The PDK used here is ASAP7 with modified .lib files: the timing, capacitance and power values were changed, while the .lef, .gds and wire RC files are unchanged. All results below are for the modified .lib, and differ from what the original PDK gives.

File: src/rtl/keypad_scanner_if.sv
// rtl/keypad_scanner_if.sv - keypad matrix and key-event signals between scanner and its neighbours
interface keypad_scanner_if;
  logic [3:0] Row;
  logic [2:0] Col;
  logic [3:0] key_code;
  logic       key_valid;
  logic       key_held;

  modport master (
    input  Row,
    output Col,
    output key_code,
    output key_valid,
    output key_held
  );

  modport slave (
    output Row,
    input  Col,
    input  key_code,
    input  key_valid,
    input  key_held
  );
endinterface

File: src/rtl/keypad_scanner.sv
// rtl/keypad_scanner.sv - 4x3 keypad column scanner with whole-frame press/release debounce
module keypad_scanner #(
  parameter int SCAN_DIV        = 4,
  parameter int DEBOUNCE_FRAMES = 3
) (
  input  logic              clock,
  input  logic              reset,
  keypad_scanner_if.master  kp
);

  localparam int DIVW = $clog2(SCAN_DIV);
  localparam int CNTW = $clog2(DEBOUNCE_FRAMES + 1);

  typedef enum logic [1:0] {IDLE, DEBOUNCE, PRESSED, RELEASE} state_t;

  logic [DIVW-1:0] div_q;
  logic [1:0]      col_idx_q;
  logic [2:0]      col_q;
  logic [11:0]     hit_q;
  state_t          state_q, state_d;
  logic [3:0]      cand_q, cand_d;
  logic [CNTW-1:0] cnt_q, cnt_d;
  logic [3:0]      code_q, code_d;
  logic            valid_q, valid_d;
  logic            held_q, held_d;

  logic            slot_end, frame_end;
  logic [11:0]     sample_vec, frame_vec;
  logic [3:0]      nbits, idx;
  logic            is_none, is_single;

  assign slot_end  = (div_q == DIVW'(SCAN_DIV - 1));
  assign frame_end = slot_end && (col_idx_q == 2'd2);

  // The column-2 sample is merged combinationally so the frame is classified on its final cycle.
  always_comb begin
    sample_vec = '0;
    for (int r = 0; r < 4; r++) begin
      for (int c = 0; c < 3; c++) begin
        if (col_idx_q == 2'(c)) sample_vec[r*3+c] = kp.Row[r];
      end
    end
    frame_vec = hit_q | sample_vec;
  end

  always_comb begin
    nbits = '0;
    idx   = '0;
    for (int i = 0; i < 12; i++) nbits = nbits + 4'(frame_vec[i]);
    for (int i = 11; i >= 0; i--) begin
      if (frame_vec[i]) idx = 4'(i);
    end
    is_none   = (nbits == 4'd0);
    is_single = (nbits == 4'd1);
  end

  always_ff @(posedge clock) begin
    if (reset) begin
      div_q     <= '0;
      col_idx_q <= '0;
      col_q     <= 3'b001;
      hit_q     <= '0;
    end else if (slot_end) begin
      div_q     <= '0;
      col_idx_q <= (col_idx_q == 2'd2) ? 2'd0 : col_idx_q + 2'd1;
      col_q     <= {col_q[1:0], col_q[2]};
      hit_q     <= frame_end ? 12'd0 : frame_vec;
    end else begin
      div_q     <= div_q + DIVW'(1);
    end
  end

  always_ff @(posedge clock) begin
    if (reset) begin
      state_q <= IDLE;
      cand_q  <= '0;
      cnt_q   <= '0;
      code_q  <= '0;
      valid_q <= 1'b0;
      held_q  <= 1'b0;
    end else begin
      state_q <= state_d;
      cand_q  <= cand_d;
      cnt_q   <= cnt_d;
      code_q  <= code_d;
      valid_q <= valid_d;
      held_q  <= held_d;
    end
  end

  always_comb begin
    state_d = state_q;
    cand_d  = cand_q;
    cnt_d   = cnt_q;
    code_d  = code_q;
    valid_d = 1'b0;
    held_d  = held_q;
    if (frame_end) begin
      unique case (state_q)
        IDLE: begin
          if (is_single) begin
            state_d = DEBOUNCE;
            cand_d  = idx;
            cnt_d   = CNTW'(1);
          end
        end
        DEBOUNCE: begin
          if (is_single && idx == cand_q) begin
            if (cnt_q + CNTW'(1) == CNTW'(DEBOUNCE_FRAMES)) begin
              state_d = PRESSED;
              code_d  = cand_q;
              valid_d = 1'b1;
              held_d  = 1'b1;
            end else begin
              cnt_d = cnt_q + CNTW'(1);
            end
          end else if (is_single) begin
            cand_d = idx;
            cnt_d  = CNTW'(1);
          end else begin
            state_d = IDLE;
          end
        end
        PRESSED: begin
          if (!(is_single && idx == code_q)) begin
            state_d = RELEASE;
            cnt_d   = is_none ? CNTW'(1) : CNTW'(0);
          end
        end
        RELEASE: begin
          if (is_none) begin
            if (cnt_q + CNTW'(1) == CNTW'(DEBOUNCE_FRAMES)) begin
              state_d = IDLE;
              held_d  = 1'b0;
            end else begin
              cnt_d = cnt_q + CNTW'(1);
            end
          end else if (is_single && idx == code_q) begin
            state_d = PRESSED;
          end else begin
            cnt_d = '0;
          end
        end
        default: state_d = IDLE;
      endcase
    end
  end

  assign kp.Col       = col_q;
  assign kp.key_code  = code_q;
  assign kp.key_valid = valid_q;
  assign kp.key_held  = held_q;

endmodule

File: src/flat_wrapper.sv
// flat-port wrapper written by rule: the top's interface ports become plain ports
module keypad_scanner_flat 
#(
  parameter int SCAN_DIV        = 4,
  parameter int DEBOUNCE_FRAMES = 3
)
  (clock, reset, kp_Row, kp_Col, kp_key_code, kp_key_valid, kp_key_held);
  keypad_scanner_if kp_i ();
  input  logic clock;
  input  logic reset;
  input wire logic [$bits(kp_i.Row)-1:0] kp_Row;
  output wire logic [$bits(kp_i.Col)-1:0] kp_Col;
  output wire logic [$bits(kp_i.key_code)-1:0] kp_key_code;
  output wire logic [$bits(kp_i.key_valid)-1:0] kp_key_valid;
  output wire logic [$bits(kp_i.key_held)-1:0] kp_key_held;
  assign kp_i.Row = kp_Row;
  assign kp_Col = kp_i.Col;
  assign kp_key_code = kp_i.key_code;
  assign kp_key_valid = kp_i.key_valid;
  assign kp_key_held = kp_i.key_held;
  keypad_scanner #(.SCAN_DIV(SCAN_DIV), .DEBOUNCE_FRAMES(DEBOUNCE_FRAMES)) u_core (.clock(clock), .reset(reset), .kp(kp_i));
endmodule
File: config.mk
export PLATFORM = asap7
export DESIGN_NAME = keypad_scanner_flat
export DESIGN_NICKNAME = d
export VERILOG_FILES = /design/src/rtl/keypad_scanner_if.sv /design/src/rtl/keypad_scanner.sv /design/src/flat_wrapper.sv
export SDC_FILE = /design/constraint.sdc
export NUM_CORES = 1
export LEC_CHECK = 0
export BC_NLDM_LIB_FILES = /design/modified/asap7sc7p5t_AO_RVT_FF_nldm_211120.lib /design/modified/asap7sc7p5t_INVBUF_RVT_FF_nldm_220122.lib /design/modified/asap7sc7p5t_OA_RVT_FF_nldm_211120.lib /design/modified/asap7sc7p5t_SIMPLE_RVT_FF_nldm_211120.lib /design/modified/asap7sc7p5t_SEQ_RVT_FF_nldm_220123.lib
export BUFFER_PORTS_ARGS = -buffer_cell BUFx2_ASAP7_75t_R
export CORE_MARGIN = 0.5
export CORE_UTILIZATION = 40
export CORNER = BC
export CTS_CLUSTER_DIAMETER = 40
export DETAILED_ROUTE_END_ITERATION = 8
export HOLD_SLACK_MARGIN = 12.0
export PLACE_DENSITY = 0.67
export SKIP_LAST_GASP = 1
export SLEW_MARGIN = 25
export SYNTH_ARGS = -nofsm -noshare
export SYNTH_HDL_FRONTEND = slang
export SYNTH_SLANG_ARGS = --single-unit
File: constraint.sdc
# times in ps, capacitances in fF
create_clock -name clock -period 707 [get_ports clock]
set_clock_uncertainty 20 [all_clocks]
set_input_delay 0 -clock clock [delete_from_list [all_inputs] [get_ports clock]]
set_output_delay 0 -clock clock [all_outputs]
set_load 0.5 [all_outputs]
File: asap7_excerpts/config.mk
# Some lines of asap7/config.mk
# The design's config.mk overrides what is set with ?=.
export DONT_USE_CELLS          = *x1p*_ASAP7* *xp*_ASAP7*
export DONT_USE_CELLS          += SDF* ICG*
export IO_PLACER_H             ?= M4
export IO_PLACER_V             ?= M5
export MIN_ROUTING_LAYER       ?= M2
export MIN_CLK_ROUTING_LAYER   ?= M4
export MAX_ROUTING_LAYER       ?= M7
File: asap7_excerpts/tech.lef
# Some lines of asap7/lef/asap7_tech_1x_201209.lef
LAYER M2
  TYPE ROUTING ;
  DIRECTION HORIZONTAL ;
  WIDTH 0.018 ;
  PITCH 0.045 0.036 ;
END M2
LAYER M3
  TYPE ROUTING ;
  DIRECTION VERTICAL ;
  PITCH 0.036 ;
  WIDTH 0.018 ;
END M3
LAYER M4
  TYPE ROUTING ;
  DIRECTION HORIZONTAL ;
  PITCH 0.048 ;
  WIDTH 0.024 ;
END M4
LAYER M5
  TYPE ROUTING ;
  DIRECTION VERTICAL ;
  PITCH 0.048 ;
  WIDTH 0.024 ;
END M5
LAYER M6
  TYPE ROUTING ;
  DIRECTION HORIZONTAL ;
  PITCH 0.064 ;
  WIDTH 0.032 ;
END M6
LAYER M7
  TYPE ROUTING ;
  DIRECTION VERTICAL ;
  PITCH 0.064 ;
  WIDTH 0.032 ;
  TYPE ROUTING ;
  DIRECTION VERTICAL ;
END M7
# Some lines of asap7/lef/asap7sc7p5t_28_R_1x_220121a.lef
SITE asap7sc7p5t
  CLASS CORE ;
  SIZE 0.054 BY 0.270 ;
END asap7sc7p5t
File: asap7_excerpts/setRC.tcl
# Some lines of asap7/setRC.tcl
# Resistance in kohm and capacitance in fF, per um of wire. Final timing uses extracted values instead.
set_layer_rc -layer M2 -resistance 4.62311E-02 -capacitance 1.84542E-01
set_layer_rc -layer M3 -resistance 3.63251E-02 -capacitance 1.53955E-01
set_layer_rc -layer M4 -resistance 2.03083E-02 -capacitance 1.89434E-01
set_layer_rc -layer M5 -resistance 1.93005E-02 -capacitance 1.71593E-01
set_layer_rc -layer M6 -resistance 1.18619E-02 -capacitance 1.76146E-01
set_layer_rc -layer M7 -resistance 1.25311E-02 -capacitance 1.47030E-01
set_wire_rc -signal -resistance 3.23151E-02 -capacitance 1.73323E-01
set_wire_rc -clock -resistance 5.13971E-02 -capacitance 1.44549E-01
File: asap7_excerpts/modified/cells.lib
/* modified .lib (not the original values) */
/* Excerpt of the modified library that the flow read. It holds, for a selection of cell families,
   the type with the most instances after synthesis (run 1). Some cells of the worst setup path
   after layout (run 1) are included. Some of that path's arcs have their delay table, with only the
   index points near the path's slews and loads. Of an arc's conditions, only those that set its
   delay on the path are kept. Further tables are examples, with their first few index points only.
   Units and nominal conditions, the same in each file, are given once. Everything else is left out.
   */
/* /design/modified/asap7sc7p5t_AO_RVT_FF_nldm_211120.lib (modified) */
library (asap7sc7p5t_AO_RVT_FF_nldm_211120) {
  delay_model : table_lookup;
  capacitive_load_unit (1,ff);
  leakage_power_unit : "1pW";
  time_unit : "1ps";
  voltage_unit : "1V";
  nom_voltage : 0.77;
  lu_table_template (delay_template_7x7_x1) {
    variable_1 : input_net_transition;
    variable_2 : total_output_net_capacitance;
  }
  cell (AO21x1_ASAP7_75t_R) {
    area : 0.08748;
    leakage_power () {
      value : 71.3531;
    }
    pin (Y) {
      direction : output;
      function : "(A1 * A2) + (B)";
      timing () {
        related_pin : "A1";
        timing_sense : positive_unate;
        timing_type : combinational;
        cell_rise (delay_template_7x7_x1) {
          index_1 ("5, 10");
          index_2 ("0.72, 1.44");
          values ( \
            "17.966, 21.2804", \
            "19.2453, 22.565" \
          );
        }
      }
    }
    pin (A1) {
      direction : input;
      capacitance : 0.477406;
    }
    pin (A2) {
      direction : input;
      capacitance : 0.488313;
    }
    pin (B) {
      direction : input;
      capacitance : 0.488537;
    }
  }
}
/* /design/modified/asap7sc7p5t_INVBUF_RVT_FF_nldm_220122.lib (modified) */
library (asap7sc7p5t_INVBUF_RVT_FF_nldm_211120) {
  lu_table_template (delay_template_7x7_x1) {
    variable_1 : input_net_transition;
    variable_2 : total_output_net_capacitance;
  }
  cell (BUFx2_ASAP7_75t_R) {
    area : 0.0729;
    leakage_power () {
      value : 84.3692;
    }
    pin (Y) {
      direction : output;
      function : "A";
    }
    pin (A) {
      direction : input;
      capacitance : 0.444322;
    }
  }
  cell (BUFx3_ASAP7_75t_R) {
    area : 0.08748;
    pin (Y) {
      direction : output;
      function : "A";
      timing () {
        related_pin : "A";
        timing_sense : positive_unate;
        timing_type : combinational;
        cell_fall (delay_template_7x7_x1) {
          index_1 ("20, 40, 80, 160");
          index_2 ("5.76, 11.52, 23.04");
          values ( \
            "33.2777, 40.8332, 55.0929", \
            "40.8649, 48.569, 62.8964", \
            "51.4882, 59.373, 73.8106", \
            "66.1703, 74.488, 89.0133" \
          );
        }
      }
    }
    pin (A) {
      direction : input;
      capacitance : 0.534005;
    }
  }
  cell (INVx1_ASAP7_75t_R) {
    area : 0.04374;
    leakage_power () {
      value : 27.0714;
    }
    pin (Y) {
      direction : output;
      function : "!A";
      timing () {
        related_pin : "A";
        timing_sense : negative_unate;
        timing_type : combinational;
        cell_fall (delay_template_7x7_x1) {
          index_1 ("20, 40, 80");
          index_2 ("0.72, 1.44");
          values ( \
            "7.51581, 10.2618", \
            "9.44453, 13.1469", \
            "11.7222, 16.6902" \
          );
        }
      }
    }
    pin (A) {
      direction : input;
      capacitance : 0.526461;
    }
  }
}
/* /design/modified/asap7sc7p5t_OA_RVT_FF_nldm_211120.lib (modified) */
library (asap7sc7p5t_OA_RVT_FF_nldm_211120) {
  lu_table_template (delay_template_7x7_x1) {
    variable_1 : input_net_transition;
    variable_2 : total_output_net_capacitance;
  }
  power_lut_template (power_template_7x7_x1) {
    variable_1 : input_transition_time;
    variable_2 : total_output_net_capacitance;
  }
  cell (OA211x2_ASAP7_75t_R) {
    area : 0.11664;
    leakage_power () {
      value : 128.548;
    }
    pin (Y) {
      direction : output;
      function : "(A1 * B * C) + (A2 * B * C)";
      timing () {
        related_pin : "B";
        timing_sense : positive_unate;
        timing_type : combinational;
        when : "(A1 * !A2 * C)";
        cell_rise (delay_template_7x7_x1) {
          index_1 ("10, 20, 40");
          index_2 ("1.44, 2.88, 5.76");
          values ( \
            "22.475, 25.5489, 30.6622", \
            "24.7596, 27.834, 32.9431", \
            "28.3341, 31.4348, 36.6112" \
          );
        }
      }
      internal_power () {
        related_pin : "C";
        when : "(!A1 * A2 * B)";
        rise_power (power_template_7x7_x1) {
          index_1 ("5, 10");
          index_2 ("1.44, 2.88, 5.76");
          values ( \
            "0.39425, 0.404556, 0.420419", \
            "0.390594, 0.400551, 0.416551" \
          );
        }
      }
    }
    pin (A1) {
      direction : input;
      capacitance : 0.438344;
    }
    pin (A2) {
      direction : input;
      capacitance : 0.462039;
    }
    pin (B) {
      direction : input;
      capacitance : 0.353984;
    }
    pin (C) {
      direction : input;
      capacitance : 0.362281;
    }
  }
}
/* /design/modified/asap7sc7p5t_SIMPLE_RVT_FF_nldm_211120.lib (modified) */
library (asap7sc7p5t_SIMPLE_RVT_FF_nldm_250407) {
  lu_table_template (delay_template_7x7) {
    variable_1 : input_net_transition;
    variable_2 : total_output_net_capacitance;
  }
  power_lut_template (power_template_7x7) {
    variable_1 : input_transition_time;
    variable_2 : total_output_net_capacitance;
  }
  cell (AND2x2_ASAP7_75t_R) {
    area : 0.08748;
    cell_leakage_power : 93.2173;
    leakage_power () {
      value : 93.2173;
    }
    pin (Y) {
      direction : output;
      function : "(A * B)";
    }
    pin (A) {
      direction : input;
      capacitance : 0.469387;
    }
    pin (B) {
      direction : input;
      capacitance : 0.478919;
    }
  }
  cell (AND5x1_ASAP7_75t_R) {
    area : 0.11664;
    pin (Y) {
      direction : output;
      function : "(A * B * C * D * E)";
      timing () {
        related_pin : "A";
        timing_sense : positive_unate;
        timing_type : combinational;
        cell_rise (delay_template_7x7) {
          index_1 ("10, 20, 40");
          index_2 ("5.76, 11.52, 23.04");
          values ( \
            "65.7375, 92.0083, 142.315", \
            "69.8965, 96.1929, 146.485", \
            "76.9421, 103.323, 153.644" \
          );
        }
      }
    }
    pin (A) {
      direction : input;
      capacitance : 0.469598;
    }
    pin (B) {
      direction : input;
      capacitance : 0.432462;
    }
    pin (C) {
      direction : input;
      capacitance : 0.43129;
    }
    pin (D) {
      direction : input;
      capacitance : 0.431022;
    }
    pin (E) {
      direction : input;
      capacitance : 0.465136;
    }
  }
  cell (FAx1_ASAP7_75t_R) {
    area : 0.20412;
    cell_leakage_power : 133.796;
    leakage_power () {
      value : 133.796;
    }
    pin (CON) {
      direction : output;
      function : "(!A * !B) + (!A * !CI) + (!B * !CI)";
    }
    pin (SN) {
      direction : output;
      function : "(A * B * !CI) + (A * !B * CI) + (!A * B * CI) + (!A * !B * !CI)";
      timing () {
        related_pin : "CI";
        timing_sense : positive_unate;
        timing_type : combinational;
        when : "(A * !B)";
        cell_rise (delay_template_7x7) {
          index_1 ("5, 10, 20, 40");
          index_2 ("0.72, 1.44, 2.88");
          values ( \
            "22.516, 30.3719, 45.8903", \
            "23.7467, 31.6567, 47.2241", \
            "26.0835, 34.1697, 49.8697", \
            "29.7019, 38.6186, 54.989" \
          );
        }
      }
    }
    pin (A) {
      direction : input;
      capacitance : 1.38943;
    }
    pin (B) {
      direction : input;
      capacitance : 1.52455;
    }
    pin (CI) {
      direction : input;
      capacitance : 1.12288;
    }
  }
  cell (NAND2x1_ASAP7_75t_R) {
    area : 0.08748;
    cell_leakage_power : 94.1994;
    leakage_power () {
      value : 94.1994;
    }
    pin (Y) {
      direction : output;
      function : "(!A) + (!B)";
      timing () {
        related_pin : "B";
        timing_sense : negative_unate;
        timing_type : combinational;
        cell_rise (delay_template_7x7) {
          index_1 ("10, 20, 40");
          index_2 ("0.72, 1.44, 2.88, 5.76");
          values ( \
            "10.3011, 13.0896, 18.3351, 28.5509", \
            "13.261, 16.9488, 22.7895, 33.0243", \
            "17.5952, 22.4268, 30.0945, 42.0902" \
          );
        }
      }
      internal_power () {
        related_pin : "B";
        rise_power (power_template_7x7) {
          index_1 ("5, 10, 20");
          index_2 ("0.72, 1.44");
          values ( \
            "0.258992, 0.283162", \
            "0.236216, 0.257186", \
            "0.228164, 0.240709" \
          );
        }
      }
    }
    pin (A) {
      direction : input;
      capacitance : 0.766076;
    }
    pin (B) {
      direction : input;
      capacitance : 0.76719;
    }
  }
  cell (NOR3x1_ASAP7_75t_R) {
    area : 0.16038;
    cell_leakage_power : 32.971;
    leakage_power () {
      value : 32.971;
    }
    pin (Y) {
      direction : output;
      function : "(!A * !B * !C)";
      timing () {
        related_pin : "A";
        timing_sense : negative_unate;
        timing_type : combinational;
        cell_rise (delay_template_7x7) {
          index_1 ("5, 10");
          index_2 ("0.72, 1.44, 2.88");
          values ( \
            "5.63223, 7.36511, 10.6965", \
            "6.77612, 8.53222, 11.873" \
          );
        }
      }
    }
    pin (A) {
      direction : input;
      capacitance : 1.43523;
    }
    pin (B) {
      direction : input;
      capacitance : 1.39649;
    }
    pin (C) {
      direction : input;
      capacitance : 1.3572;
    }
  }
  cell (OR3x1_ASAP7_75t_R) {
    area : 0.08748;
    cell_leakage_power : 79.3593;
    leakage_power () {
      value : 79.3593;
    }
    pin (Y) {
      direction : output;
      function : "(A) + (B) + (C)";
    }
    pin (A) {
      direction : input;
      capacitance : 0.516419;
    }
    pin (B) {
      direction : input;
      capacitance : 0.484418;
    }
    pin (C) {
      direction : input;
      capacitance : 0.510552;
    }
  }
  cell (OR5x1_ASAP7_75t_R) {
    area : 0.11664;
    pin (Y) {
      direction : output;
      function : "(A) + (B) + (C) + (D) + (E)";
      timing () {
        related_pin : "E";
        timing_sense : positive_unate;
        timing_type : combinational;
        cell_fall (delay_template_7x7) {
          index_1 ("5, 10, 20");
          index_2 ("0.72, 1.44");
          values ( \
            "32.4535, 35.7239", \
            "33.3142, 36.5764", \
            "34.8122, 38.077" \
          );
        }
      }
    }
    pin (A) {
      direction : input;
      capacitance : 0.448199;
    }
    pin (B) {
      direction : input;
      capacitance : 0.412758;
    }
    pin (C) {
      direction : input;
      capacitance : 0.411174;
    }
    pin (D) {
      direction : input;
      capacitance : 0.411495;
    }
    pin (E) {
      direction : input;
      capacitance : 0.443703;
    }
  }
  cell (XNOR2x2_ASAP7_75t_R) {
    area : 0.16038;
    cell_leakage_power : 205.305;
    leakage_power () {
      value : 205.305;
    }
    pin (Y) {
      direction : output;
      function : "(A * B) + (!A * !B)";
      timing () {
        related_pin : "B";
        timing_sense : non_unate;
        timing_type : combinational;
        cell_rise (delay_template_7x7) {
          index_1 ("10, 20");
          index_2 ("1.44, 2.88");
          values ( \
            "29.1423, 32.1789", \
            "32.6723, 35.707" \
          );
        }
      }
    }
    pin (A) {
      direction : input;
      capacitance : 1.09306;
    }
    pin (B) {
      direction : input;
      capacitance : 1.02448;
    }
  }
}
/* /design/modified/asap7sc7p5t_SEQ_RVT_FF_nldm_220123.lib (modified) */
library (asap7sc7p5t_SEQ_RVT_FF_nldm_220123) {
  lu_table_template (delay_template_7x7) {
    variable_1 : input_net_transition;
    variable_2 : total_output_net_capacitance;
  }
  power_lut_template (passive_power_template_7x1) {
    variable_1 : input_transition_time;
  }
  cell (DFFHQNx1_ASAP7_75t_R) {
    area : 0.2916;
    leakage_power () {
      value : 105.489;
    }
    pin (QN) {
      direction : output;
      function : "IQN";
      timing () {
        related_pin : "CLK";
        timing_sense : non_unate;
        timing_type : rising_edge;
        cell_fall (delay_template_7x7) {
          index_1 ("20, 40");
          index_2 ("2.88, 5.76");
          values ( \
            "60.0044, 71.6135", \
            "65.1395, 76.7483" \
          );
        }
      }
    }
    pin (CLK) {
      direction : input;
      capacitance : 0.485469;
      internal_power () {
        when : "(!D * !QN)";
        fall_power (passive_power_template_7x1) {
          index_1 ("5, 10, 20");
          values ( \
            "1.10221, 1.09331, 1.08539" \
          );
        }
      }
    }
    pin (D) {
      direction : input;
      capacitance : 0.577855;
    }
    ff (IQN,IQNN) {
      clocked_on : "CLK";
      next_state : "!D";
    }
  }
}
Results with the modified .lib:
Cells and area after synthesis (run 1), for the excerpt's cell types
- instances and area (cell ; number ; area of all instances (sq um)):
    INVx1 ; 46 ; 2.012
    DFFHQNx1 ; 33 ; 9.623
    NAND2x1 ; 31 ; 2.712
    OA211x2 ; 26 ; 3.033
    BUFx2 ; 20 ; 1.458
    AO21x1 ; 17 ; 1.487
    AND2x2 ; 14 ; 1.225
    OR3x1 ; 14 ; 1.225
    XNOR2x2 ; 7 ; 1.123
    FAx1 ; 5 ; 1.021
    OR5x1 ; 5 ; 0.583
    NOR3x1 ; 3 ; 0.481
    AND5x1 ; 1 ; 0.117
    BUFx3 ; 1 ; 0.087
    types not in the excerpt (23) ; 82 ; 10.512
    total ; 305 ; 36.698

Slew, load and delay along the final worst setup path (run 1)
Loads are pin plus wire capacitance. Wire resistance can move a delay away from a plain table lookup.
- kind: flip-flop to flip-flop
- launch clock arrival: 59.9 ps
- arcs (cell ; arc ; edge in and out ; wire delay to the input (ps) ; input slew (ps) ; fanout ; load capacitance (fF) ; arc delay (ps) ; arrival at the output (ps)):
    DFFHQNx1 ; CLK->QN ; rise->fall ; 0.0 ; 39.4 ; 5 ; 4.16 ; 70.0 ; 129.9
    BUFx3 ; A->Y ; fall->fall ; 0.2 ; 42.1 ; 13 ; 10.28 ; 46.7 ; 176.8
    OR3x1 ; B->Y ; fall->fall ; 1.0 ; 35.3 ; 2 ; 1.62 ; 29.1 ; 206.8
    NAND2x1 ; B->Y ; fall->rise ; 0.2 ; 14.2 ; 3 ; 2.84 ; 19.9 ; 227.0
    XNOR2x2 ; A->Y ; rise->fall ; 0.4 ; 36.9 ; 1 ; 1.00 ; 40.4 ; 267.8
    XNOR2x2 ; B->Y ; fall->rise ; 0.1 ; 10.5 ; 1 ; 1.57 ; 29.6 ; 297.4
    FAx1 ; B->SN ; rise->fall ; 0.1 ; 12.4 ; 1 ; 0.68 ; 24.5 ; 322.0
    INVx1 ; A->Y ; fall->rise ; 0.1 ; 18.7 ; 1 ; 1.16 ; 10.2 ; 332.3
    FAx1 ; CI->SN ; rise->rise ; 0.1 ; 12.2 ; 1 ; 0.58 ; 22.7 ; 355.1
    INVx1 ; A->Y ; rise->fall ; 0.0 ; 24.1 ; 1 ; 1.20 ; 9.8 ; 365.0
    FAx1 ; CI->CON ; fall->rise ; 0.1 ; 11.9 ; 1 ; 0.50 ; 12.7 ; 377.8
    AND5x1 ; A->Y ; rise->rise ; 0.0 ; 22.4 ; 4 ; 2.90 ; 57.6 ; 435.4
    NAND2x1 ; B->Y ; rise->fall ; 0.3 ; 40.7 ; 7 ; 4.01 ; 27.0 ; 462.7
    OR3x1 ; C->Y ; fall->fall ; 0.5 ; 38.0 ; 1 ; 0.56 ; 24.8 ; 488.0
    OR5x1 ; E->Y ; fall->fall ; 0.1 ; 8.6 ; 1 ; 0.61 ; 32.5 ; 520.6
    AND4x1 ; A->Y ; fall->fall ; 0.0 ; 11.1 ; 1 ; 0.59 ; 19.7 ; 540.3
    OR4x1 ; D->Y ; fall->fall ; 0.0 ; 9.4 ; 6 ; 4.42 ; 38.8 ; 579.1
    OR4x1 ; D->Y ; fall->fall ; 0.7 ; 30.7 ; 8 ; 5.61 ; 45.1 ; 624.9
    NAND2x1 ; B->Y ; fall->rise ; 0.7 ; 37.1 ; 1 ; 0.47 ; 15.3 ; 640.9
    OA211x2 ; B->Y ; rise->rise ; 0.0 ; 18.8 ; 1 ; 0.70 ; 22.9 ; 663.9
- data arrival time: 663.9 ps
- required time: 735.5 ps
- slack: 71.6 ps

Results with the modified .lib:
==> results of run 1 <==
==> registers in the layout, summed over array words and instances, names as in the netlist <==
signal               flops
u_core.hit_q            12
u_core.state_q           2
u_core.kp.key_held       1
u_core.cand_q            4
u_core.kp.Col            3
u_core.cnt_q             2
u_core.div_q             2
u_core.col_idx_q         2
u_core.kp.key_code       4
u_core.kp.key_valid      1
==> per-stage QoR <==
stage	area (µm²)	setup WS (ps)	instances	utilization [%]
after floorplan	36.70	82.79	305	-
after global placement	37.22	87.59	362	41.44
after detailed placement	37.22	77.52	362	41.44
after CTS	38.86	73.64	384	43.26
after global routing	38.86	48.04	384	43.26
final	38.86	71.58	384	43.26
==> per-layer routing <==
layer  vias to the layer above  global-route usage [%]  part of all wire (%)
M1                        1042                       -                     -
M2                        1442                   17.92                    41
M3                         136                   15.39                    50
M4                          16                   1.903                   6.8
M5                           0                   1.251                   1.5
M6                           0                       0                     0
M7                           -                       0                     0
==> cells in the mapped netlist <==
library cell | number | area share [%]
INVx1 | 46 | 5.5
DFFHQNx1 | 33 | 26
NAND2x1 | 31 | 7.4
OA211x2 | 26 | 8.3
BUFx2 | 20 | 4.0
AO21x1 | 17 | 4.1
AND2x2 | 14 | 3.3
OR3x1 | 14 | 3.3
AND3x1 | 11 | 2.6
BUFx6f | 8 | 3.2
OA21x2 | 8 | 2.2
OR2x2 | 8 | 1.9
AOI21x1 | 7 | 2.2
OAI21x1 | 7 | 2.2
XNOR2x2 | 7 | 3.1
FAx1 | 5 | 2.8
OR4x1 | 5 | 1.4
OR5x1 | 5 | 1.6
AND4x1 | 4 | 1.1
AO211x2 | 4 | 2.5
AOI211x1 | 4 | 1.9
NOR3x1 | 3 | 1.3
AO21x2 | 2 | 0.56
AOI221x1 | 2 | 1.1
NOR2x1 | 2 | 0.48
AND2x4 | 1 | 0.40
AND5x1 | 1 | 0.32
AND5x2 | 1 | 0.79
AO31x2 | 1 | 0.64
BUFx3 | 1 | 0.24
MAJx2 | 1 | 0.36
NAND3x1 | 1 | 0.44
OA221x2 | 1 | 0.64
OA222x2 | 1 | 0.48
OA31x2 | 1 | 0.60
OAI22x1 | 1 | 0.40
XOR2x2 | 1 | 0.44
==> layout make-up <==
class	count	area, µm²	area share (%)
clock buffer	5	0.3645	0.9381
timing repair buffer	30	2.216	5.704
sequential	33	9.623	24.77
inverter	46	2.012	5.178
clock inverter	3	0.2479	0.6379
tap	70	2.041	5.253
multi-input combinational	197	22.35	57.52
==> kinds of logic after synthesis <==
kind of cell    synth area share (%)
flops                          26.22
simple gates                   26.42
compound gates                 27.85
buf+inv                        12.87
xor+xnor                       3.496
fa+ha+maj                      3.139
==> path summary, 6_finish.rpt <==
path / end / slack, ps / depth (start not counted)
max: u_core.kp.key_code[2] / 72 / 19
min: u_core.cand_q[1] / 19 / 6
max reg2reg: u_core.kp.key_code[2] / 72 / 19
min reg2reg: u_core.kp.key_held / 37 / 1
==> power groups by stage <==
stage	clock [µW]	combinational [µW]	sequential, µW
after floorplan	0	63.3	114
after global placement	0	66.7	114
after detailed placement	0	66.9	114
after CTS	41.0	68.5	110
after global routing	43.3	71.5	110
final	40.3	68.8	110
==> repair_timing <==
item	in CTS	in global routing
hold endpoints to repair	31	0
endpoints found under the setup margin	0	0
hold buffers	14	0
setup buffers	0	0
==> worst max-delay path, delay by kind of cell, from the launching register on <==
kind | cells | cell delay (ps)
AND/OR/NAND/NOR | 10 | 310
XOR/XNOR | 2 | 70
flip-flops | 1 | 70
buffers and inverters | 3 | 67
adder cells (fa/ha/maj) | 3 | 60
AO/OA/AOI/OAI | 1 | 23
==> flow_summary_export.csv, run 1 <==
group,metric,value,unit
detailed_routing,wl_m3,331,µm
sta,whs,18.81,ps
sta,hold_viol,0,
finish,final_cell_mix,"INVx1 (46), BUFx2 (33), DFFHQNx1 (33)",
clock_network,clk_latency,61,ps
global_route,grt_usage,7.557,%
critical_path,path_cells,"BUFx3, OR3x1, NAND2x1, XNOR2x2, XNOR2x2, FAx1, INVx1, FAx1, INVx1, FAx1, AND5x1, NAND2x1, OR3x1, OR5x1, AND4x1, OR4x1, OR4x1, NAND2x1, OA211x2",
die,core.rowCount,35,
sta,finalMaxSlewViolations,0,
yosys,synth_area,36.70,µm²
global_route,grt_pass1_wl,1.087,mm
yosys,synth_nets,316,
sta,max-slew-margin-rel,76.75,%
sta,rsz0062_at_grt,"false",
detailed_routing,drc,0,
die,initial_core_util,40.86,%
critical_path,worstPathRequired,736,ps
critical_path,critical-path-slowest-cell,"DFFHQNx1",
placement,hpwlAfterDp,497.1,µm
clock_network,post_cts_resized,0,
pwr,power_density,5638,nW/µm²
pwr,combPwrFrac,31.4,%
pwr,internal-power,164.2,µW
finish,drive_gt1_share,36.62,%
detailed_routing,wl_m2,269,µm
pwr,switching_share,25.06,%
critical_path,cp-startpoint,"u_core.col_idx_q[0]",
clock_network,clk_pin_slew_worst_paths,41,ps
worst_hold_path,min_from,"kp_Row[0]",
outcome,status,"complete, no violations",
clock_network,clock_path_buffers,2,
pwr,p_clk_share,18.4,%
detailed_routing,drt-vias-per-instance,6.865,
worst_hold_path,hp-class,"input pin to flip-flop",
yosys,synth.ff_latch_count,33,
critical_path,crit_path_end_kind,"flip-flop",
detailed_routing,post_drt_wl_per_cell,1.711,µm
yosys,ys_types,37,
finish,diodes,0,
yosys,ys_seq_area_share,26.22,%
clock_network,cts_sinks,33,
detailed_routing,antenna_left,0,
detailed_routing,drt_wl_total,657,µm
yosys,synthCells,305,
clock_network,clockRootBuffer,"BUFx2",
pwr,seqPwrFrac,50.2,%
finish,syn2layout_area_growth,5.880,%
sta,worst-slew-pin-transition,74.40,ps
critical_path,start_kind,"flip-flop",
pwr,power.switching,54.91,µW
detailed_routing,vias,2636,
clock_network,htreeDepth,2,
global_route,grt_pass1_vias,2393,
clock_network,cts_tree,"done",
critical_path,crit_fanout,13,
placement,gp_congestion,0.5761,
die,ios,15,
die,die-area,111.9,µm²
die,core_area,89.81,µm²
finish,layout_commonest_cell,"INVx1",
critical_path,cp_data_arrival_time,664,ps
detailed_routing,drt_iter0_markers,77,
pwr,vdd_drop_max,1.155,mV
sta,finalSetupTns,0,ps
pwr,p_total,219.1,µW
global_route,grt_max_degree,19,
critical_path,path_class,"flip-flop to flip-flop",
sta,min_period_over_period,89.88,%
sta,min_period,635.4,ps
critical_path,r2r-start,"u_core.col_idx_q[0]",
detailed_routing,dr.pass1.iters,2,
yosys,yosysWarnings,1,
finish,fin_nets,324,
detailed_routing,route.m4.wl,45,µm
flow_run,cap_violations,0,
clock_network,numCtsBuffers,5,
yosys,avgSynthCellArea,0.1203,µm²
pwr,power_leakage,0.02458,µW
finish,n_fill_cell,443,
die,die_w,10.58,µm
sta,setup_viol,0,
sta,fmaxAchievable,1.574,GHz
global_route,overflow,0,
placement,portBuffers,14,
die,die_h,10.58,µm
critical_path,max_stage_delay,70,ps
No activity file was read; power rests on OpenSTA's default activity.
==> inputs of run 2 (changes only) <==
==> constraint.sdc (replaced) <==
# times in ps, capacitances in fF
create_clock -name clock -period 680 [get_ports clock]
set_clock_uncertainty 20 [all_clocks]
set_input_delay 0 -clock clock [delete_from_list [all_inputs] [get_ports clock]]
set_output_delay 0 -clock clock [all_outputs]
set_load 0.5 [all_outputs]
Results with the modified .lib:
==> flow_summary_export.csv, run 2 (synthesis gave the netlist of run 1 again) <==
group,metric,value,unit
outcome,status,"complete, no violations",
detailed_routing,post_drt_wl_per_cell,1.721,µm
die,core_area,89.81,µm²
placement,portBuffers,14,
global_route,grt_pass1_vias,2391,
detailed_routing,drt_wl_total,661,µm
clock_network,clockRootBuffer,"BUFx2",
worst_hold_path,hold_depth,6,
finish,drive_gt1_share,36.62,%
pwr,vdd_drop_max,1.107,mV
die,die-area,111.9,µm²
detailed_routing,vias,2623,
clock_network,cts_sinks,33,
global_route,overflow,0,
sta,finalSetupTns,0,ps
detailed_routing,drt_iter0_markers,67,
die,ios,15,
detailed_routing,dr.pass1.iters,2,
sta,fin_ws,44.04,ps
finish,largest_reg_flops,12,
critical_path,path_class,"flip-flop to flip-flop",
critical_path,r2r-start,"u_core.col_idx_q[0]",
finish,syn2layout_area_growth,5.880,%
global_route,grt_use_m2,17.82,%
critical_path,start_kind,"flip-flop",
worst_hold_path,hp-class,"input pin to flip-flop",
critical_path,reg2reg_slack,44,ps
pwr,p_total,228.2,µW
die,core.rowCount,35,
finish,n_fill_cell,459,
sta,rsz0062_at_grt,"false",
worst_hold_path,min_from,"kp_Row[0]",
worst_hold_path,whs_endpoint,"u_core.cand_q[1]",
sta,min_period,636.0,ps
placement,place_inst,362,
clock_network,clk_pin_slew_worst_paths,40,ps
finish,final_cell_mix,"INVx1 (46), BUFx2 (33), DFFHQNx1 (33)",
die,die_w,10.58,µm
global_route,grt_pass1_wl,1.085,mm
placement,hpwlAfterDp,505.7,µm
pwr,power_leakage,0.02458,µW
critical_path,worstPathRequired,710,ps
pwr,combPwrFrac,31.4,%
global_route,grt_usage,7.555,%
sta,worst-slew-pin-transition,72.61,ps
sta,setup_viol,0,
die,initial_core_util,40.86,%
global_route,grt.m3_usage,15.51,%
finish,fin_area,38.86,µm²
pwr,p_clk_share,18.5,%
critical_path,crit_path_end_kind,"flip-flop",
clock_network,cts_tree,"done",
detailed_routing,drt-vias-per-instance,6.831,
critical_path,cp_data_arrival_time,666,ps
finish,diodes,0,
global_route,grtUsagem4,1.720,%
finish,fin_nets,324,
finish,largest-register,"u_core.hit_q",
placement,place_area,37.22,µm²
detailed_routing,drc,0,
die,die_h,10.58,µm
pwr,seqPwrFrac,50.1,%
critical_path,worstRegToRegCells,19,
placement,gp_congestion,0.5750,
pwr,power_density,5874,nW/µm²
pwr,internal-power,170.7,µW
critical_path,cp-startpoint,"u_core.col_idx_q[0]",
clock_network,post_cts_resized,0,
finish,layout_commonest_cell,"INVx1",
clock_network,clk_latency,61,ps
clock_network,htreeDepth,2,
detailed_routing,antenna_left,0,
placement,post-place-ws,46.43,ps
sta,fmaxAchievable,1.572,GHz
sta,max-slew-margin-rel,77.31,%
pwr,power.switching,57.53,µW
global_route,busiest_layer,"M2",
global_route,grt_max_degree,19,
critical_path,reg2reg_to,"u_core.kp.key_code[3]",
clock_network,numCtsBuffers,5,
sta,hold_viol,0,
sta,finalMaxSlewViolations,0,
critical_path,crit_fanout,13,
finish,fin_cells,384,
clock_network,clock_path_buffers,2,
flow_run,cap_violations,0,
sta,min_period_over_period,93.52,%
pwr,switching_share,25.20,%
## run 2: what timing repair did
action                    4_1_cts  5_1_grt
setup buffers                   0        0
hold buffers                   14        0
hold endpoints to repair       33        0
## run 2: worst max-delay path, cell delays in order, from the launching register on
cell,delay [ps]
DFFHQNx1,69
BUFx3,47
OR3x1,29
NAND2x1,20
XNOR2x2,41
XNOR2x2,30
FAx1,25
INVx1,11
FAx1,23
INVx1,10
FAx1,13
AND5x1,58
NAND2x1,27
OR3x1,25
OR5x1,32
AND4x1,20
OR4x1,39
OR4x1,46
NAND2x1,16
OA211x2,23
## run 2: cell type report
class / count / area [µm²] / area share (%)
repair buffers: 30 / 2.216 / 5.704
inverters: 46 / 2.012 / 5.178
multi-input cells: 197 / 22.35 / 57.52
clock inverters: 3 / 0.2479 / 0.6379
flip-flops and latches: 33 / 9.623 / 24.77
well taps: 70 / 2.041 / 5.253
clock buffers: 5 / 0.3645 / 0.9381
## run 2: metrics by stage
stage,hold slack [ps],util [%]
3_5_place_dp,10.94,41.44
4_1_cts,17.95,43.26
3_3_place_gp,10.06,41.44
2_1_floorplan,3.056,-
5_1_grt,17.47,43.26
6_report,19.04,43.26
## run 2: power groups by stage
stage,combinational (µW),clock (µW),sequential [µW]
finish,71.7,42.2,114
floorplan,65.8,0,118
detailed placement,69.7,0,119
global route,74.5,45.6,115
global placement,69.3,0,119
CTS,71.3,43.1,114
## run 2: how the worst max path moves through the flow
stage	slack (ps)	cells past startpoint	to
after floorplan	56	22	u_core.kp.key_code[3]
after global placement	60	19	u_core.kp.key_code[2]
after detailed placement	46	19	u_core.kp.key_code[3]
after CTS	45	19	u_core.kp.key_code[3]
after global routing	17	19	u_core.kp.key_code[2]
final	44	19	u_core.kp.key_code[3]
## run 2: layer usage
layer	up-vias	part of all wire (%)	wire, µm
M7	-	0	0
M6	0	0	0
M5	0	1.4	9
M4	21	5.9	39
M3	113	51	339
M2	1446	41	273
M1	1043	-	-
==> inputs of run 3 (changes only) <==
--- a/config.mk
+++ b/config.mk
@@ -7,6 +7,7 @@
 export LEC_CHECK = 0
 export BC_NLDM_LIB_FILES = /design/modified/asap7sc7p5t_AO_RVT_FF_nldm_211120.lib /design/modified/asap7sc7p5t_INVBUF_RVT_FF_nldm_220122.lib /design/modified/asap7sc7p5t_OA_RVT_FF_nldm_211120.lib /design/modified/asap7sc7p5t_SIMPLE_RVT_FF_nldm_211120.lib /design/modified/asap7sc7p5t_SEQ_RVT_FF_nldm_220123.lib
 export BUFFER_PORTS_ARGS = -buffer_cell BUFx2_ASAP7_75t_R
+export CORE_ASPECT_RATIO = 0.6
 export CORE_MARGIN = 0.5
 export CORE_UTILIZATION = 40
 export CORNER = BC
Results with the modified .lib:
==> flow_summary_export.csv, run 3 (synthesis gave the netlist of run 1 again) <==
group,metric,value,unit
critical_path,crit_path_end_kind,"flip-flop",
critical_path,path_class,"flip-flop to flip-flop",
detailed_routing,post_drt_wl_per_cell,1.905,µm
sta,finalMaxSlewViolations,0,
detailed_routing,drt_iter0_markers,48,
placement,gp_congestion,0.5325,
die,die-area,112.5,µm²
sta,whs,15.02,ps
detailed_routing,drt_wl_total,703,µm
clock_network,clk_latency,67,ps
placement,place_area,36.84,µm²
finish,largest_reg_flops,12,
flow_run,cap_violations,0,
finish,layout_commonest_cell,"INVx1",
sta,worst-slew-pin-transition,73.39,ps
finish,syn2layout_area_growth,5.244,%
detailed_routing,antenna_left,0,
clock_network,clock_path_buffers,2,
detailed_routing,drc,0,
die,core.rowCount,27,
pwr,power_density,6122,nW/µm²
detailed_routing,dr.pass1.iters,4,
finish,fin_area,38.62,µm²
worst_hold_path,hp-class,"input pin to flip-flop",
global_route,grt_max_degree,19,
placement,hpwlAfterDp,536.3,µm
critical_path,reg2reg_slack,65,ps
die,die_w,13.37,µm
clock_network,htreeDepth,2,
finish,largest-register,"u_core.hit_q",
die,ios,15,
sta,max-slew-margin-rel,77.07,%
finish,diodes,0,
clock_network,numCtsBuffers,5,
die,core_area,89.75,µm²
critical_path,cp_data_arrival_time,653,ps
die,die_h,8.419,µm
global_route,grt_pass1_wl,1.123,mm
placement,place_inst,347,
finish,final_cell_mix,"INVx1 (46), DFFHQNx1 (33), NAND2x1 (31)",
outcome,status,"complete, no violations",
global_route,grt_pass1_vias,2293,
finish,fin_cells,369,
finish,fin_nets,325,
clock_network,clockRootBuffer,"BUFx4",
clock_network,cts_tree,"done",
sta,rsz0062_at_grt,"false",
detailed_routing,vias,2637,
finish,drive_gt1_share,36.83,%
pwr,power_leakage,0.02483,µW
sta,setup_viol,0,
critical_path,worstPathRequired,718,ps
sta,hold_viol,0,
sta,finalSetupTns,0,ps
sta,fmaxAchievable,1.625,GHz
clock_network,cts_setup_buffers,0,
detailed_routing,drt-vias-per-instance,7.146,
pwr,vdd_drop_max,1.635,mV
critical_path,crit_fanout,8,
sta,min_period,615.5,ps
clock_network,clk_pin_slew_worst_paths,27,ps
clock_network,cts_sinks,33,
global_route,overflow,0,
die,initial_core_util,40.89,%
sta,min_period_over_period,90.51,%
placement,portBuffers,14,
global_route,grt_usage,8.088,%
critical_path,start_kind,"flip-flop",
==> run 3: cell types whose count changed in the layout (fill, tap and decap cells not counted) <==
cell,before,now
BUFx2,33,28
BUFx3,2,3
BUFx4,0,5
==> run 3: critical path, cell delays in order, from the launching register on <==
cell and delay [ps]:
DFFHQNx1 68, INVx1 16, AND2x2 30, AO21x1 30
XNOR2x2 34, XNOR2x2 36, FAx1 24, INVx1 10
FAx1 23, INVx1 10, FAx1 13, AND5x1 58
NAND2x1 28, OR3x1 25, OR5x1 33, AND4x1 20
OR4x1 39, OR4x1 46, NAND2x1 16, OA211x2 23
==> run 3: metal layers <==
metal | vias to the layer above | track usage [%] | wire length, µm
M1 | 1044 | - | -
M2 | 1430 | 22.86 | 343
M3 | 152 | 12.95 | 282
M4 | 11 | 2.621 | 71
M5 | 0 | 0.8709 | 5
M6 | 0 | 0 | 0
M7 | - | 0 | 0
==> run 3: stage by stage <==
| step | util, % | total power [µW] | setup slack (ps) |
|---|---|---|---|
| 2_1_floorplan | - | 183.9 | 55.79 |
| 3_3_place_gp | 41.05 | 188.3 | 77.28 |
| 3_5_place_dp | 41.05 | 188.8 | 67.62 |
| 4_1_cts | 43.03 | 237.1 | 69.26 |
| 5_1_grt | 43.03 | 242.2 | 45.83 |
| 6_report | 43.03 | 236.5 | 64.54 |
==> run 3: path summary, 6_finish.rpt <==
path | startpoint | end | cells past startpoint
setup / recovery | u_core.col_idx_q[0] | u_core.kp.key_code[3] | 19
hold / removal | kp_Row[0] | u_core.hit_q[0] | 5
setup reg to reg | u_core.col_idx_q[0] | u_core.kp.key_code[3] | 19
hold reg to reg | u_core.kp.key_held | u_core.kp.key_held | 1
==> run 3: power breakdown <==
part	internal (µW)	switching [µW]	total (µW)
Clock	23.3	27.0	50.3
Combinational	42.3	29.8	72.1
Sequential	113	1.40	114
==> run 3: repair_timing <==
action                                 in CTS  in global routing
hold buffers                               14                  0
gates resized for setup                     0                  0
endpoints found under the hold margin      33                  0
==> run 3: cell type report <==
class | count | area [µm²]
Clock inverter | 3 | 0.2479
Multi-Input combinational cell | 197 | 22.35
Tap cell | 54 | 1.575
Timing Repair Buffer | 31 | 2.304
Fill cell | 455 | 51.13
Sequential cell | 33 | 9.623
Inverter | 46 | 2.012
Clock buffer | 5 | 0.5103
